===== src/rtl/csr_trap_unit_pkg.sv =====
// csr_trap_unit_pkg: opcodes, funct3 codes, CSR addresses, trap constants and FSM states
package csr_trap_unit_pkg;
  localparam logic [6:0] OP_SYSTEM = 7'b1110011;
  localparam logic [2:0] F3_PRIV = 3'b000;
  localparam logic [2:0] F3_CSRRW = 3'b001;
  localparam logic [2:0] F3_CSRRS = 3'b010;
  localparam logic [2:0] F3_CSRRC = 3'b011;
  localparam logic [2:0] F3_ILLEGAL = 3'b100;
  localparam logic [2:0] F3_CSRRWI = 3'b101;
  localparam logic [2:0] F3_CSRRSI = 3'b110;
  localparam logic [2:0] F3_CSRRCI = 3'b111;
  localparam logic [11:0] CSR_MSTATUS = 12'h300;
  localparam logic [11:0] CSR_MISA = 12'h301;
  localparam logic [11:0] CSR_MTVEC = 12'h305;
  localparam logic [11:0] CSR_MSCRATCH = 12'h340;
  localparam logic [11:0] CSR_MEPC = 12'h341;
  localparam logic [11:0] CSR_MCAUSE = 12'h342;
  localparam logic [11:0] CSR_MTVAL = 12'h343;
  localparam logic [11:0] CSR_MCYCLE = 12'hB00;
  localparam logic [11:0] CSR_MINSTRET = 12'hB02;
  localparam logic [11:0] CSR_MCYCLEH = 12'hB80;
  localparam logic [11:0] CSR_MINSTRETH = 12'hB82;
  localparam logic [11:0] CSR_CYCLE = 12'hC00;
  localparam logic [11:0] CSR_INSTRET = 12'hC02;
  localparam logic [11:0] CSR_CYCLEH = 12'hC80;
  localparam logic [11:0] CSR_INSTRETH = 12'hC82;
  localparam logic [11:0] CSR_MVENDORID = 12'hF11;
  localparam logic [11:0] CSR_MARCHID = 12'hF12;
  localparam logic [11:0] CSR_MIMPID = 12'hF13;
  localparam logic [11:0] CSR_MHARTID = 12'hF14;
  localparam logic [31:0] MRET_INSTR = 32'h3020_0073;
  localparam int CAUSE_ILLEGAL = 2;
  typedef enum logic {IDLE, FLUSH} state_t;
endpackage


===== src/rtl/csr_trap_unit_counter.sv =====
// csr_counter: up-counter with per-XLEN-half write ports; any half write freezes the increment
module csr_counter #(
  parameter int XLEN = 32,
  parameter int WIDTH = 64
) (
  input  logic                    clk,
  input  logic                    rst,
  input  logic                    inc,
  input  logic [WIDTH/XLEN-1:0]   wr,
  input  logic [XLEN-1:0]         wr_data,
  output logic [WIDTH-1:0]        value
);
  logic [WIDTH-1:0] nxt;
  always_comb begin
    nxt = |wr ? value : value + WIDTH'(inc);
    for (int i = 0; i < WIDTH / XLEN; i++) if (wr[i]) nxt[i*XLEN +: XLEN] = wr_data;
  end
  always_ff @(posedge clk or posedge rst) begin
    if (rst) value <= '0;
    else value <= nxt;
  end
endmodule


===== src/rtl/csr_trap_unit.sv =====
// csr_trap_unit: M-mode CSR file with Zicsr execution, trap entry, MRET and cycle/instret counters
module csr_trap_unit
  import csr_trap_unit_pkg::*;
#(
  parameter int XLEN = 32,
  parameter int COUNTER_WIDTH = 64,
  parameter int EX_WIDTH = 4,
  parameter logic [XLEN-1:0] RESET_VECTOR = '0
) (
  input  logic                clk,
  input  logic                rst,
  input  logic [XLEN-1:0]     PC,
  input  logic [31:0]         instr,
  input  logic                instr_valid,
  input  logic                exception_valid,
  input  logic [EX_WIDTH-1:0] exception,
  input  logic [XLEN-1:0]     exception_tval,
  input  logic [XLEN-1:0]     wr_data,
  input  logic                retire,
  output logic [4:0]          rd_addr,
  output logic [XLEN-1:0]     rd_data,
  output logic                rd_enable,
  output logic                illegal_csr,
  output logic                flush,
  output logic [XLEN-1:0]     flush_addr
);
  localparam int CH = COUNTER_WIDTH / XLEN;
  localparam bit HAS_HI = COUNTER_WIDTH > XLEN;
  state_t state, state_nxt;
  logic mie, mpie;
  logic [XLEN-1:0] mtvec, mepc, mcause, mtval, mscratch, misa, old, src, wdata;
  logic [COUNTER_WIDTH-1:0] cyc, ret;
  logic [2*XLEN-1:0] cyc_x, ret_x;
  logic [2:0] f3;
  logic [11:0] addr;
  logic [4:0] zimm;
  logic csr_op, is_rw, is_rs, implemented, suppress, accepted, trap, mret, csr_write;
  assign f3 = instr[14:12];
  assign addr = instr[31:20];
  assign zimm = instr[19:15];
  assign rd_addr = instr[11:7];
  assign misa = {XLEN == 64 ? 2'b10 : 2'b01, {(XLEN - 28){1'b0}}, 26'h100};
  assign cyc_x = (2*XLEN)'(cyc);
  assign ret_x = (2*XLEN)'(ret);
  always_comb begin
    old = '0;
    implemented = 1'b1;
    case (addr)
      CSR_MISA: old = misa;
      CSR_MSTATUS: old = XLEN'({mpie, 3'b000, mie, 3'b000});
      CSR_MTVEC: old = mtvec;
      CSR_MEPC: old = mepc;
      CSR_MCAUSE: old = mcause;
      CSR_MTVAL: old = mtval;
      CSR_MSCRATCH: old = mscratch;
      CSR_MCYCLE, CSR_CYCLE: old = cyc_x[XLEN-1:0];
      CSR_MINSTRET, CSR_INSTRET: old = ret_x[XLEN-1:0];
      CSR_MCYCLEH, CSR_CYCLEH: begin
        old = cyc_x[2*XLEN-1:XLEN];
        implemented = HAS_HI;
      end
      CSR_MINSTRETH, CSR_INSTRETH: begin
        old = ret_x[2*XLEN-1:XLEN];
        implemented = HAS_HI;
      end
      CSR_MVENDORID, CSR_MARCHID, CSR_MIMPID, CSR_MHARTID: old = '0;
      default: implemented = 1'b0;
    endcase
  end
  assign csr_op = instr[6:0] == OP_SYSTEM && f3 != F3_PRIV;
  assign is_rw = f3 == F3_CSRRW || f3 == F3_CSRRWI;
  assign is_rs = f3 == F3_CSRRS || f3 == F3_CSRRSI;
  assign src = f3[2] ? XLEN'(zimm) : wr_data;
  assign suppress = !is_rw && zimm == 5'd0;
  assign wdata = is_rw ? src : is_rs ? old | src : old & ~src;
  assign illegal_csr = instr_valid && csr_op &&
                       (!implemented || (addr[11:10] == 2'b11 && !suppress) || f3 == F3_ILLEGAL);
  assign accepted = instr_valid && state == IDLE;
  assign trap = accepted && (exception_valid || illegal_csr);
  assign mret = accepted && !exception_valid && instr == MRET_INSTR;
  assign csr_write = accepted && csr_op && !exception_valid && !illegal_csr && !suppress;
  assign rd_enable = accepted && csr_op && !exception_valid && !illegal_csr && rd_addr != 5'd0;
  assign rd_data = instr_valid && csr_op ? old : '0;
  assign flush = state == FLUSH;
  always_comb state_nxt = trap || mret ? FLUSH : IDLE;
  always_ff @(posedge clk or posedge rst) begin
    if (rst) begin
      state <= IDLE;
      flush_addr <= '0;
    end else begin
      state <= state_nxt;
      flush_addr <= trap ? mtvec : mret ? mepc : '0;
    end
  end
  always_ff @(posedge clk or posedge rst) begin
    if (rst) begin
      mie <= 1'b0;
      mpie <= 1'b0;
      mtvec <= RESET_VECTOR & ~XLEN'(3);
      mepc <= '0;
      mcause <= '0;
      mtval <= '0;
      mscratch <= '0;
    end else if (trap) begin
      mepc <= PC & ~XLEN'(3);
      mcause <= exception_valid ? XLEN'(exception) : XLEN'(CAUSE_ILLEGAL);
      mtval <= exception_valid ? exception_tval : XLEN'(instr);
      mpie <= mie;
      mie <= 1'b0;
    end else if (mret) begin
      mie <= mpie;
      mpie <= 1'b1;
    end else if (csr_write) begin
      case (addr)
        CSR_MSTATUS: begin
          mie <= wdata[3];
          mpie <= wdata[7];
        end
        CSR_MTVEC: mtvec <= wdata & ~XLEN'(3);
        CSR_MEPC: mepc <= wdata & ~XLEN'(3);
        CSR_MCAUSE: mcause <= wdata;
        CSR_MTVAL: mtval <= wdata;
        CSR_MSCRATCH: mscratch <= wdata;
        default: ;
      endcase
    end
  end
  csr_counter #(.XLEN(XLEN), .WIDTH(COUNTER_WIDTH)) u_mcycle (
    .clk(clk),
    .rst(rst),
    .inc(1'b1),
    .wr(CH'({csr_write && addr == CSR_MCYCLEH, csr_write && addr == CSR_MCYCLE})),
    .wr_data(wdata),
    .value(cyc)
  );
  csr_counter #(.XLEN(XLEN), .WIDTH(COUNTER_WIDTH)) u_minstret (
    .clk(clk),
    .rst(rst),
    .inc(retire),
    .wr(CH'({csr_write && addr == CSR_MINSTRETH, csr_write && addr == CSR_MINSTRET})),
    .wr_data(wdata),
    .value(ret)
  );
endmodule


===== config.mk =====
export PLATFORM = ihp-sg13g2
export DESIGN_NAME = csr_trap_unit
export DESIGN_NICKNAME = d
export VERILOG_FILES = /design/src/rtl/csr_trap_unit_pkg.sv /design/src/rtl/csr_trap_unit_counter.sv /design/src/rtl/csr_trap_unit.sv
export SDC_FILE = /design/constraint.sdc
export NUM_CORES = 1
export LEC_CHECK = 0
export BUFFER_PORTS_ARGS = -buffer_cell sg13g2_buf_1
export CORE_MARGIN = 24
export CORE_UTILIZATION = 45
export CTS_CLUSTER_DIAMETER = 150
export DETAILED_ROUTE_END_ITERATION = 12
export GPL_TIMING_DRIVEN = 0
export RECOVER_POWER = 50
export SETUP_SLACK_MARGIN = 0.5
export SKIP_CTS_REPAIR_TIMING = 1
export SLEW_MARGIN = 5
export SYNTH_ARGS = -nofsm -noshare
export SYNTH_HDL_FRONTEND = slang
export SYNTH_HIERARCHICAL = 1
export SYNTH_SLANG_ARGS = --single-unit

===== constraint.sdc =====
create_clock -name clk -period 6.6 [get_ports clk]
set_input_delay 0.99 -clock clk [delete_from_list [all_inputs] [get_ports clk]]
set_output_delay 0.99 -clock clk [all_outputs]
set_load 0.05 [all_outputs]

==> load_flow_metrics.sql, run 1 <==
INSERT INTO impl_metrics (metric_group, metric, value, unit) VALUES
('place', 'buffer_ports.inserted', '191', ''),
('timing', 'share_of_the_clock_period_used_by_the_worst_path_after_layout', '67.0', '%'),
('critical_path', 'crit_chain', 'buf_16 > buf_1 > nor2b_1 > buf_4 > buf_1 > nand2_1 > buf_4 > buf_4 > buf_1 > nor3_1 > a22oi_1 > a21oi_1 > buf_1', ''),
('grt', 'grt_antenna_before_repair', '0', ''),
('pwr', 'leak_pwr', '2.82', 'uW'),
('pwr', 'irDropWorstVdd', '1.55', 'mV'),
('layout', 'diodes', '0', ''),
('floorplanning', 'die_width', '343', 'um'),
('clocking', 'cts_tree', 'built', ''),
('run_status', 'run_status', 'completed', ''),
('logic_synthesis', 'synthCells', '2534', ''),
('detailed_routing', 'via_per_inst', '7.60', ''),
('logic_synthesis', 'post_synth.cell_area_avg', '15.5', 'um2'),
('pwr', 'swShare', '19.9', '%'),
('clocking', 'ctsHtreeMaxLevel', '3', ''),
('timing', 'relSlewSlack', '79.6', '%'),
('critical_path', 'timing.critical_path.fanout_max', '8', ''),
('clocking', 'longest_clk_path_bufs', '3', ''),
('timing', 'total_setup_violations_reported_at_the_end_of_the_flow', '0', ''),
('layout', 'area_growth_syn_to_layout', '13.9', '%'),
('pwr', 'share_clk_of_total_power', '34.2', '%'),
('timing', 'totalNegativeSetupSlack', '0', 'ns'),
('logic_synthesis', 'synthDominantAreaCellType', 'dfrbpq_1', ''),
('critical_path', 'critPathSlowestCell', 'nor3_1', ''),
('detailed_routing', 'number_of_vias_after_detailed_routing', '23000', ''),
('clocking', 'clk-insertion-delay-late', '0.28', 'ns'),
('floorplanning', 'std_cell_rows', '77', ''),
('floorplanning', 'die_h', '343', 'um'),
('timing', 'drv_fanout', '0', ''),
('critical_path', 'timing.setup.critical_path_class', 'input port to output port', ''),
('timing', 'worstMarginPinSlew', '0.510', 'ns'),
('grt', 'track_usage', '15.2', '%'),
('critical_path', 'cp.buffers_inverters', '8', ''),
('floorplanning', 'io_pins', '209', ''),
('clocking', 'clkSlewWorstSetupHoldPaths', '0.02', 'ns'),
('timing', 'max_clock_freq', '0.226', 'GHz'),
('place', 'place.detailed.hpwl', '116000', 'um'),
('clocking', 'clock-root-buffer', 'buf_16', ''),
('timing', 'setup_clock_skew_after_layout', '0.0115', 'ns'),
('grt', 'via_count_of_the_first_global_routing_pass', '22000', ''),
('pwr', 'comb_pwr_share', '10.1', '%'),
('detailed_routing', 'first_pass_iteration_count_of_the_detailed_router', '6', ''),
('floorplanning', 'die_area', '118000', 'um2'),
('detailed_routing', 'routed_wl', '141000', 'um'),
('timing', 'final_max_slew_violation_count', '0', ''),
('logic_synthesis', 'synth_area_leaders', 'dfrbpq_1, mux2_1, nand2_1', ''),
('critical_path', 'critical_path.reg2reg.endpoint', 'u_mcycle/value[53]', ''),
('clocking', 'cts_sinks', '317', ''),
('critical_path', 'end_kind', 'output port', ''),
('logic_synthesis', 'syn_area', '39200', 'um2'),
('timing', 'finalHoldViolations', '0', ''),
('critical_path', 'slowest_delay', '0.41', 'ns'),
('critical_path', 'crit-reg2reg-launch', 'flush', ''),
('clocking', 'cts_made_buffers', '49', ''),
('logic_synthesis', 'yosysWarnings', '5', ''),
('critical_path', 'critical_path.most_common_cell', 'buf_1', ''),
('logic_synthesis', 'synth_sequential_area_ratio', '39.6', '%'),
('timing', 'rsz_0062_raised_after_global_routing', 'no', ''),
('min_path', 'min-delay-start', 'mscratch[0]', ''),
('layout', 'nNetsFinal', '3162', ''),
('pwr', 'power_frac_seq', '55.8', '%'),
('grt', 'overflow_left_after_global_routing', '0', ''),
('floorplanning', 'start_util', '45.7', '%'),
('min_path', 'timing.hold.worst_endpoint', 'mscratch[0]', ''),
('timing', 'whs', '0.289', 'ns'),
('grt', 'grt_first_pass_wirelength', '195000', 'um'),
('flow_run', 'maxCapViolations', '0', ''),
('pwr', 'switchingPower', '999', 'uW'),
('grt', 'grt_start_max_net_pins', '9', ''),
('layout', 'final_layout_size_suffix_gt1_share', '8.20', '%'),
('detailed_routing', 'wire_per_inst', '46.7', 'um');
==> per-stage QoR <==
stage	setup slack [ns]	total power [uW]	instances	cell area (um2)
CTS	2.26	4980	3024	44700
global route	2.13	5110	3024	44700
finish	2.18	5020	3024	44700
floorplan	2.20	3120	2537	39300
global placement	0.710	3280	2728	40700
detailed placement	2.12	3300	2974	42400
==> power by group through the flow <==
| stage | Combinational [uW] | Clock (uW) | Sequential [uW] |
|---|---|---|---|
| after detailed placement | 487 | 0 | 2820 |
| after global placement | 444 | 0 | 2840 |
| after global routing | 534 | 1760 | 2810 |
| final | 506 | 1720 | 2800 |
| after floorplan | 311 | 0 | 2800 |
| after CTS | 491 | 1690 | 2800 |
==> placed cells by master (no fill, tap or decap), types with 58 or more instances in the layout <==
cell type  synthesis  layout
buf_1            102     539
nand2_1          362     362
dfrbpq_1         317     317
mux2_1           239     239
o21ai_1          221     221
nand3_1          193     193
inv_1            113     113
a21oi_1          113     113
buf_2             89      89
nand4_1           83      83
nor2b_1           74      74
a221oi_1          61      61
nor3_1            60      60
nor2_1            58      58
==> cell type report <==
cell class / count / area, um2
clock buffer: 50 / 2250
timing repair buffer: 437 / 3170
fill: 4892 / 41200
multi-input combinational: 1832 / 20000
inverter: 113 / 615
tie: 5 / 36.3
sequential: 317 / 15500
buffer: 270 / 3060
==> cells by family (layout without fill, tap and decap cells) <==
family,count (synthesis),count (layout),synth area share (%)
and+or+nand+nor,1032,1032,24.1
AOI/OAI and AO/OA,452,452,11.6
buffers and inverters,383,870,9.36
DFF,317,317,39.6
muxes,243,243,11.4
xor gates and xnor gates,105,105,3.88
other,2,5,0.0370
==> worst max path at each step <==
stage	start	endpoint	slack (ns)	depth (start not counted)
4_1_cts	instr[21]	rd_data[10]	2.26	10
6_report	instr[27]	rd_data[9]	2.18	13
3_5_place_dp	instr[27]	u_minstret/value[44]	2.12	24
3_3_place_gp	rst	mtvec[2]	0.71	2
2_1_floorplan	rst	flush	2.20	1
5_1_grt	instr[27]	u_mcycle/value[53]	2.13	24
==> synth_stat cells (all sizes together) <==
library cell and count:
nor3 67, or2 11, mux2 239, and4 18
nand2 362, tiehi 1, nand3 193, inv 113
mux4 4, nand4 83, or4 33, nor2 65
nand2b 15, a21oi 113, nand3b 10, nor2b 75
xnor2 57, or3 5, buf 270, dfrbpq 317
o21ai 221, tielo 1, nor4 42, and3 20
xor2 48, and2 33, a221oi 61, a21o 10
a22oi 47
==> tightest hold or removal path: stages (launching register included) <==
cell      delay, ns
dfrbpq_1       0.17
nand2_1        0.04
o21ai_1        0.04
==> metal layers <==
layer / vias up / wire [um] / track usage (%)
Metal5: - / 2870 / 0.733
Metal3: 1620 / 65000 / 25.4
Metal4: 162 / 14800 / 2.72
Metal2: 11100 / 58500 / 33.0
Metal1: 10100 / - / -
==> state kept, by name, indices dropped and copies added (netlist names) <==
name              count
flush                 1
flush_addr           30
mcause               32
mepc                 30
mie                   1
mpie                  1
mscratch             32
mtval                32
mtvec                30
u_mcycle/value       64
u_minstret/value     64
Note: power is estimated with default switching activity, not from simulation.
==> inputs of run 2 (changes only) <==
clock period = 4.2 ns   (was 6.6 ns; I/O delays follow)
==> load_flow_metrics.sql, run 2 (synthesis results as in run 1) <==
INSERT INTO impl_metrics (metric_group, metric, value, unit) VALUES
('run_status', 'run_status', 'completed', ''),
('clocking', 'longest_clk_path_bufs', '3', ''),
('layout', 'register_area', '15500', 'um2'),
('critical_path', 'timing.critical_path.required', '3.57', 'ns'),
('detailed_routing', 'ant_nets', '0', ''),
('grt', 'grt_most_used_layer', 'Metal2', ''),
('grt', 'track_usage', '15.4', '%'),
('detailed_routing', 'routed_wl', '143000', 'um'),
('grt', 'grt_start_max_net_pins', '9', ''),
('grt', 'overflow_left_after_global_routing', '0', ''),
('timing', 'rsz_0062_raised_after_global_routing', 'yes', ''),
('layout', 'nNetsFinal', '3163', ''),
('pwr', 'irDropWorstVdd', '4.29', 'mV'),
('floorplanning', 'start_util', '45.7', '%'),
('grt', 'via_count_of_the_first_global_routing_pass', '21900', ''),
('detailed_routing', 'drt_iter0_markers', '2294', ''),
('timing', 'relSlewSlack', '79.0', '%'),
('flow_run', 'maxCapViolations', '0', ''),
('grt', 'grt_antenna_before_repair', '0', ''),
('clocking', 'cts_made_buffers', '49', ''),
('layout', 'diodes', '0', ''),
('grt', 'gr-usage-metal3', '25.5', '%'),
('detailed_routing', 'route.detailed.drc', '0', ''),
('layout', 'mostFrequentLayoutCell', 'buf_1', ''),
('floorplanning', 'die_width', '343', 'um'),
('timing', 'final_max_slew_violation_count', '0', ''),
('layout', 'area_growth_syn_to_layout', '13.9', '%'),
('timing', 'finalCriticalPeriod', '3.73', 'ns'),
('timing', 'setup_clock_skew_after_layout', '0.0156', 'ns'),
('critical_path', 'end_kind', 'output port', ''),
('detailed_routing', 'wire_per_inst', '47.2', 'um'),
('grt', 'gr-usage-metal2', '33.1', '%'),
('clocking', 'cts_tree', 'built', ''),
('clocking', 'clkSlewWorstSetupHoldPaths', '0.02', 'ns'),
('timing', 'totalNegativeSetupSlack', '0', 'ns'),
('floorplanning', 'floorplan.core_area', '85900', 'um2'),
('critical_path', 'timing.setup.critical_path_class', 'input port to output port', ''),
('place', 'buffer_ports.inserted', '191', ''),
('grt', 'global_route.usage.metal4', '2.70', '%'),
('layout', 'layout_common_cells', 'buf_1, nand2_1, dfrbpq_1, mux2_1, o21ai_1', ''),
('critical_path', 'worst-endpoint-arrival', '3.10', 'ns'),
('floorplanning', 'tapcell.inserted', '0', ''),
('detailed_routing', 'first_pass_iteration_count_of_the_detailed_router', '5', ''),
('pwr', 'leak_pwr', '2.82', 'uW'),
('layout', 'top_regs', 'u_mcycle/value (64), u_minstret/value (64)', ''),
('floorplanning', 'die_h', '343', 'um'),
('place', 'postPlaceCellArea', '42400', 'um2'),
('detailed_routing', 'number_of_vias_after_detailed_routing', '23100', ''),
('timing', 'max_clock_freq', '0.268', 'GHz'),
('layout', 'multi_input_gate_area', '20000', 'um2'),
('timing', 'total_setup_violations_reported_at_the_end_of_the_flow', '0', ''),
('clocking', 'ctsHtreeMaxLevel', '3', ''),
('clocking', 'clk-insertion-delay-late', '0.29', 'ns'),
('layout', 'final_layout_size_suffix_gt1_share', '8.43', '%'),
('timing', 'share_of_the_clock_period_used_by_the_worst_path_after_layout', '88.7', '%'),
('grt', 'grt_first_pass_wirelength', '196000', 'um'),
('layout', 'postLayoutCellArea', '44700', 'um2'),
('clocking', 'cts_sinks', '317', ''),
('critical_path', 'timing.critical_path.fanout_max', '8', ''),
('timing', 'drv_fanout', '0', ''),
('timing', 'finalHoldViolations', '0', ''),
('layout', 'layout.filler_cells', '4893', ''),
('place', 'place.detailed.hpwl', '117000', 'um'),
('clocking', 'clock-root-buffer', 'buf_16', ''),
('detailed_routing', 'via_per_inst', '7.62', ''),
('critical_path', 'critical_path_startpoint_category', 'input port', ''),
('floorplanning', 'io_pins', '209', ''),
('floorplanning', 'die_area', '118000', 'um2'),
('floorplanning', 'std_cell_rows', '77', ''),
('pwr', 'power.density_cell_area', '177', 'nW/um2'),
('timing', 'worstMarginPinSlew', '0.526', 'ns'),
('min_path', 'hp-class', 'flop to flop', ''),
('place', 'place_congestion', '0.621', '');
==> run 2: cell types whose count changed in the layout (fill, tap and decap cells not counted) <==
| cell | before | now |
|---|---|---|
| buf_2 | 89 | 96 |
| buf_1 | 539 | 533 |
==> run 2: report_power, final <==
| group | internal (uW) | switching, uW |
|---|---|---|
| clock | 1720 | 979 |
| sequential | 4280 | 131 |
| combinational | 329 | 469 |
| total | 6320 | 1580 |
==> run 2: area by class of cell <==
type / instances / area share [%]
repair buffers: 438 / 7.14
tie cells: 5 / 0.0812
multi-input cells: 1832 / 44.8
clock buffers: 50 / 5.02
inverters: 113 / 1.38
plain buffers: 270 / 6.84
flip-flops and latches: 317 / 34.7
==> run 2: critical path: stages <==
cell and delay [ns]:
buf_4 0.11, buf_8 0.10, buf_1 0.29, buf_2 0.19
buf_1 0.20, buf_2 0.15, buf_1 0.22, nand3_1 0.27
a21oi_1 0.24, a221oi_1 0.14, a21oi_1 0.28, buf_1 0.28
==> run 2: path summary, 6_finish.rpt <==
| check | cells past startpoint | slack, ns | start | endpoint |
|---|---|---|---|---|
| max | 12 | 0.47 | instr[21] | rd_data[9] |
| min | 2 | 0.29 | mscratch[26] | mscratch[26] |
| max reg2reg | 19 | 1.41 | flush | u_mcycle/value[46] |
| min reg2reg | 2 | 0.29 | mscratch[26] | mscratch[26] |
| max in group asynchronous | 7 | 2.29 | rst | flush_addr[18] |
| min in group asynchronous | 3 | 0.87 | rst | u_minstret/value[59] |
==> run 2: layer usage <==
metal | part of all wire [%] | vias up | wire, um
Metal5 | 3.1 | - | 4460
Metal3 | 45 | 1645 | 64900
Metal2 | 41 | 11100 | 58200
Metal4 | 11 | 204 | 15200
Metal1 | - | 10100 | -
==> run 2: per-stage QoR <==
| stage | utilization (%) | setup slack (ns) | hold slack (ns) | power (uW) | cells |
|---|---|---|---|---|---|
| final | 52.0 | 0.474 | 0.287 | 7900 | 3025 |
| after global placement | 47.3 | 0.865 | 0.273 | 5140 | 2728 |
| after global routing | 52.0 | 0.492 | 0.294 | 8040 | 3025 |
| after floorplan | - | 1.48 | 0.262 | 4880 | 2537 |
| after CTS | 52.0 | 0.429 | 0.284 | 7840 | 3024 |
| after detailed placement | 49.4 | 0.0868 | 0.277 | 5200 | 2974 |
==> inputs of run 3 (changes only) <==
ABC_AREA = 1   (was default)
==> load_flow_metrics.sql, run 3 <==
INSERT INTO impl_metrics (metric_group, metric, value, unit) VALUES
('layout', 'mostFrequentLayoutCell', 'nand2_1', ''),
('logic_synthesis', 'yosysWarnings', '5', ''),
('timing', 'setup_slack', '0.560', 'ns'),
('critical_path', 'timing.critical_path.required', '4.30', 'ns'),
('floorplanning', 'io_pins', '209', ''),
('timing', 'setup_clock_skew_after_layout', '0.00659', 'ns'),
('timing', 'finalCriticalPeriod', '3.64', 'ns'),
('detailed_routing', 'route.detailed.drc', '0', ''),
('critical_path', 'timing.critical_path.fanout_max', '8', ''),
('place', 'place.detailed.hpwl', '114000', 'um'),
('logic_synthesis', 'synth.ff_latch_count', '317', ''),
('detailed_routing', 'drt_iter0_markers', '2690', ''),
('timing', 'worstMarginPinSlew', '0.720', 'ns'),
('pwr', 'leak_pwr', '2.63', 'uW'),
('timing', 'rsz_0062_raised_after_global_routing', 'no', ''),
('clocking', 'clkSlewWorstSetupHoldPaths', '0.03', 'ns'),
('flow_run', 'maxCapViolations', '0', ''),
('detailed_routing', 'via_per_inst', '7.16', ''),
('detailed_routing', 'route.metal4.wl', '17200', 'um'),
('detailed_routing', 'wire_per_inst', '43.9', 'um'),
('timing', 'finalHoldViolations', '0', ''),
('detailed_routing', 'routed_wl', '140000', 'um'),
('timing', 'share_of_the_clock_period_used_by_the_worst_path_after_layout', '86.7', '%'),
('grt', 'grt_first_pass_wirelength', '192000', 'um'),
('critical_path', 'worst-endpoint-arrival', '3.74', 'ns'),
('run_status', 'run_status', 'completed', ''),
('min_path', 'worst_hold_stages', '2', ''),
('logic_synthesis', 'post_synth.cell_area_avg', '13.5', 'um2'),
('grt', 'overflow_left_after_global_routing', '0', ''),
('critical_path', 'timing.setup.critical_path_class', 'input port to flop', ''),
('clocking', 'clock-root-buffer', 'buf_16', ''),
('layout', 'layout_common_cells', 'nand2_1, buf_1, dfrbpq_1, o21ai_1, inv_1', ''),
('detailed_routing', 'first_pass_iteration_count_of_the_detailed_router', '5', ''),
('detailed_routing', 'number_of_vias_after_detailed_routing', '22800', ''),
('layout', 'final_cell_count_no_fill', '3188', ''),
('timing', 'total_setup_violations_reported_at_the_end_of_the_flow', '0', ''),
('clocking', 'longest_clk_path_bufs', '3', ''),
('grt', 'grt_start_max_net_pins', '9', ''),
('floorplanning', 'floorplan.core_area', '81200', 'um2'),
('timing', 'relSlewSlack', '71.3', '%'),
('pwr', 'power.density_cell_area', '183', 'nW/um2'),
('layout', 'diodes', '0', ''),
('timing', 'max_clock_freq', '0.275', 'GHz'),
('detailed_routing', 'drt-metal2-wl', '56900', 'um'),
('clocking', 'cts_sinks', '317', ''),
('clocking', 'ctsHtreeMaxLevel', '3', ''),
('logic_synthesis', 'synth-main-ff-cell', 'dfrbpq_1', ''),
('logic_synthesis', 'synthDominantAreaCellType', 'dfrbpq_1', ''),
('floorplanning', 'die_h', '335', 'um'),
('floorplanning', 'tapcell.inserted', '0', ''),
('logic_synthesis', 'post-synth-top-area-fraction', '42.0', '%'),
('logic_synthesis', 'synth_area_leaders', 'dfrbpq_1, nand2_1, o21ai_1', ''),
('grt', 'track_usage', '16.0', '%'),
('detailed_routing', 'wl_metal3', '63600', 'um'),
('clocking', 'cts_made_buffers', '49', ''),
('timing', 'whs', '0.300', 'ns'),
('layout', 'final_standard_cell_utilization_of_the_core', '51.9', '%'),
('critical_path', 'critical_path_startpoint_category', 'input port', ''),
('grt', 'via_count_of_the_first_global_routing_pass', '21600', ''),
('critical_path', 'reg2reg_depth', '15', ''),
('layout', 'final_layout_size_suffix_gt1_share', '9.16', '%'),
('place', 'detailedPlace.worstSlack', '0.141', 'ns'),
('layout', 'top_regs', 'u_mcycle/value (64), u_minstret/value (64)', ''),
('timing', 'drv_fanout', '0', ''),
('clocking', 'cts_tree', 'built', ''),
('logic_synthesis', 'synth_cell_count_leaders', 'nand2_1, dfrbpq_1, o21ai_1, inv_1, a22oi_1', ''),
('place', 'place_congestion', '0.587', ''),
('pwr', 'irDropWorstVdd', '5.66', 'mV'),
('detailed_routing', 'ant_nets', '0', ''),
('logic_synthesis', 'synthCells', '2743', ''),
('layout', 'area_growth_syn_to_layout', '13.9', '%'),
('logic_synthesis', 'syn_area', '37000', 'um2'),
('layout', 'nNetsFinal', '3326', ''),
('place', 'buffer_ports.inserted', '201', ''),
('place', 'dp_cells', '3138', ''),
('floorplanning', 'std_cell_rows', '75', ''),
('timing', 'totalNegativeSetupSlack', '0', 'ns'),
('floorplanning', 'die_area', '112000', 'um2'),
('timing', 'final_max_slew_violation_count', '0', ''),
('min_path', 'hp-class', 'flop to flop', ''),
('logic_synthesis', 'synth_sequential_area_ratio', '42.0', '%'),
('floorplanning', 'start_util', '45.6', '%'),
('logic_synthesis', 'yosysMostFrequentCell', 'nand2_1', ''),
('floorplanning', 'die_width', '335', 'um'),
('grt', 'grt_antenna_before_repair', '0', ''),
('critical_path', 'end_kind', 'flop', ''),
('clocking', 'clk-insertion-delay-late', '0.28', 'ns'),
('logic_synthesis', 'post_synth_num_cell_types', '35', '');
run 3: changes by cell type after synthesis, moves of 48 or more:
cell | previous run | this run
nor2b_1 | 74 | 122
nor2_1 | 58 | 146
mux2_1 | 239 | 2
a21oi_1 | 113 | 32
nand2_1 | 362 | 613
a221oi_1 | 61 | 7
nand2_2 | 0 | 63
buf_2 | 89 | 41
a22oi_1 | 47 | 168
inv_1 | 113 | 258
o21ai_1 | 221 | 297
run 3: cells by family after synthesis:
| family | synth area share [%] |
|---|---|
| other cells | 0.0392 |
| buf+inv | 9.23 |
| simple gates | 32.2 |
| mux | 0.0981 |
| xor+xnor | 2.94 |
| compound gates | 13.5 |
| flops | 42.0 |
run 3: area by class of cell:
type,count,area (um2)
buffer,165,1890
clock buffer,50,2250
fill,4866,39100
inverter,273,1530
multi-input combinational,1986,18100
sequential,317,15500
tie,5,36.3
timing repair buffer,392,2850
run 3: metrics by stage:
stage / cell area (um2) / total power [uW]
floorplan: 37000 / 4740
global placement: 38500 / 5000
detailed placement: 39900 / 5030
CTS: 42100 / 7670
global route: 42200 / 7860
finish: 42200 / 7740
run 3: report_power, final:
part / switching (uW) / total [uW] / internal, uW
combinational: 434 / 671 / 237
clock: 985 / 2700 / 1720
sequential: 145 / 4360 / 4220
total: 1560 / 7740 / 6170
run 3: per-layer routing:
| metal | up-vias | GRT usage [%] | share of wire (%) |
|---|---|---|---|
| Metal4 | 131 | 2.88 | 12 |
| Metal5 | - | 0.580 | 1.7 |
| Metal3 | 1696 | 26.1 | 45 |
| Metal1 | 10200 | - | - |
| Metal2 | 10800 | 35.3 | 41 |
run 3: final timing paths:
kind	slack (ns)	endpoint	from
hold reg to reg	0.30	mcause[24]	mcause[24]
setup / recovery	0.56	flush_addr[28]	instr[14]
hold / removal	0.30	mcause[24]	mcause[24]
setup reg to reg	1.05	u_mcycle/value[56]	u_mcycle/value[0]
max in group asynchronous	2.43	mie	rst
min in group asynchronous	0.87	u_minstret/value[59]	rst
run 3: critical path: stages:
cell and delay (ns):
buf_2 0.10, buf_1 0.24, inv_1 0.11, nand2_1 0.10
nand2_1 0.11, nor2_1 0.49, nand2_2 0.20, nand2_2 0.07
nand2_2 0.08, buf_8 0.11, buf_2 0.17, buf_8 0.12
buf_1 0.18, buf_8 0.15, buf_1 0.25, buf_8 0.15
buf_1 0.21, o21ai_1 0.26
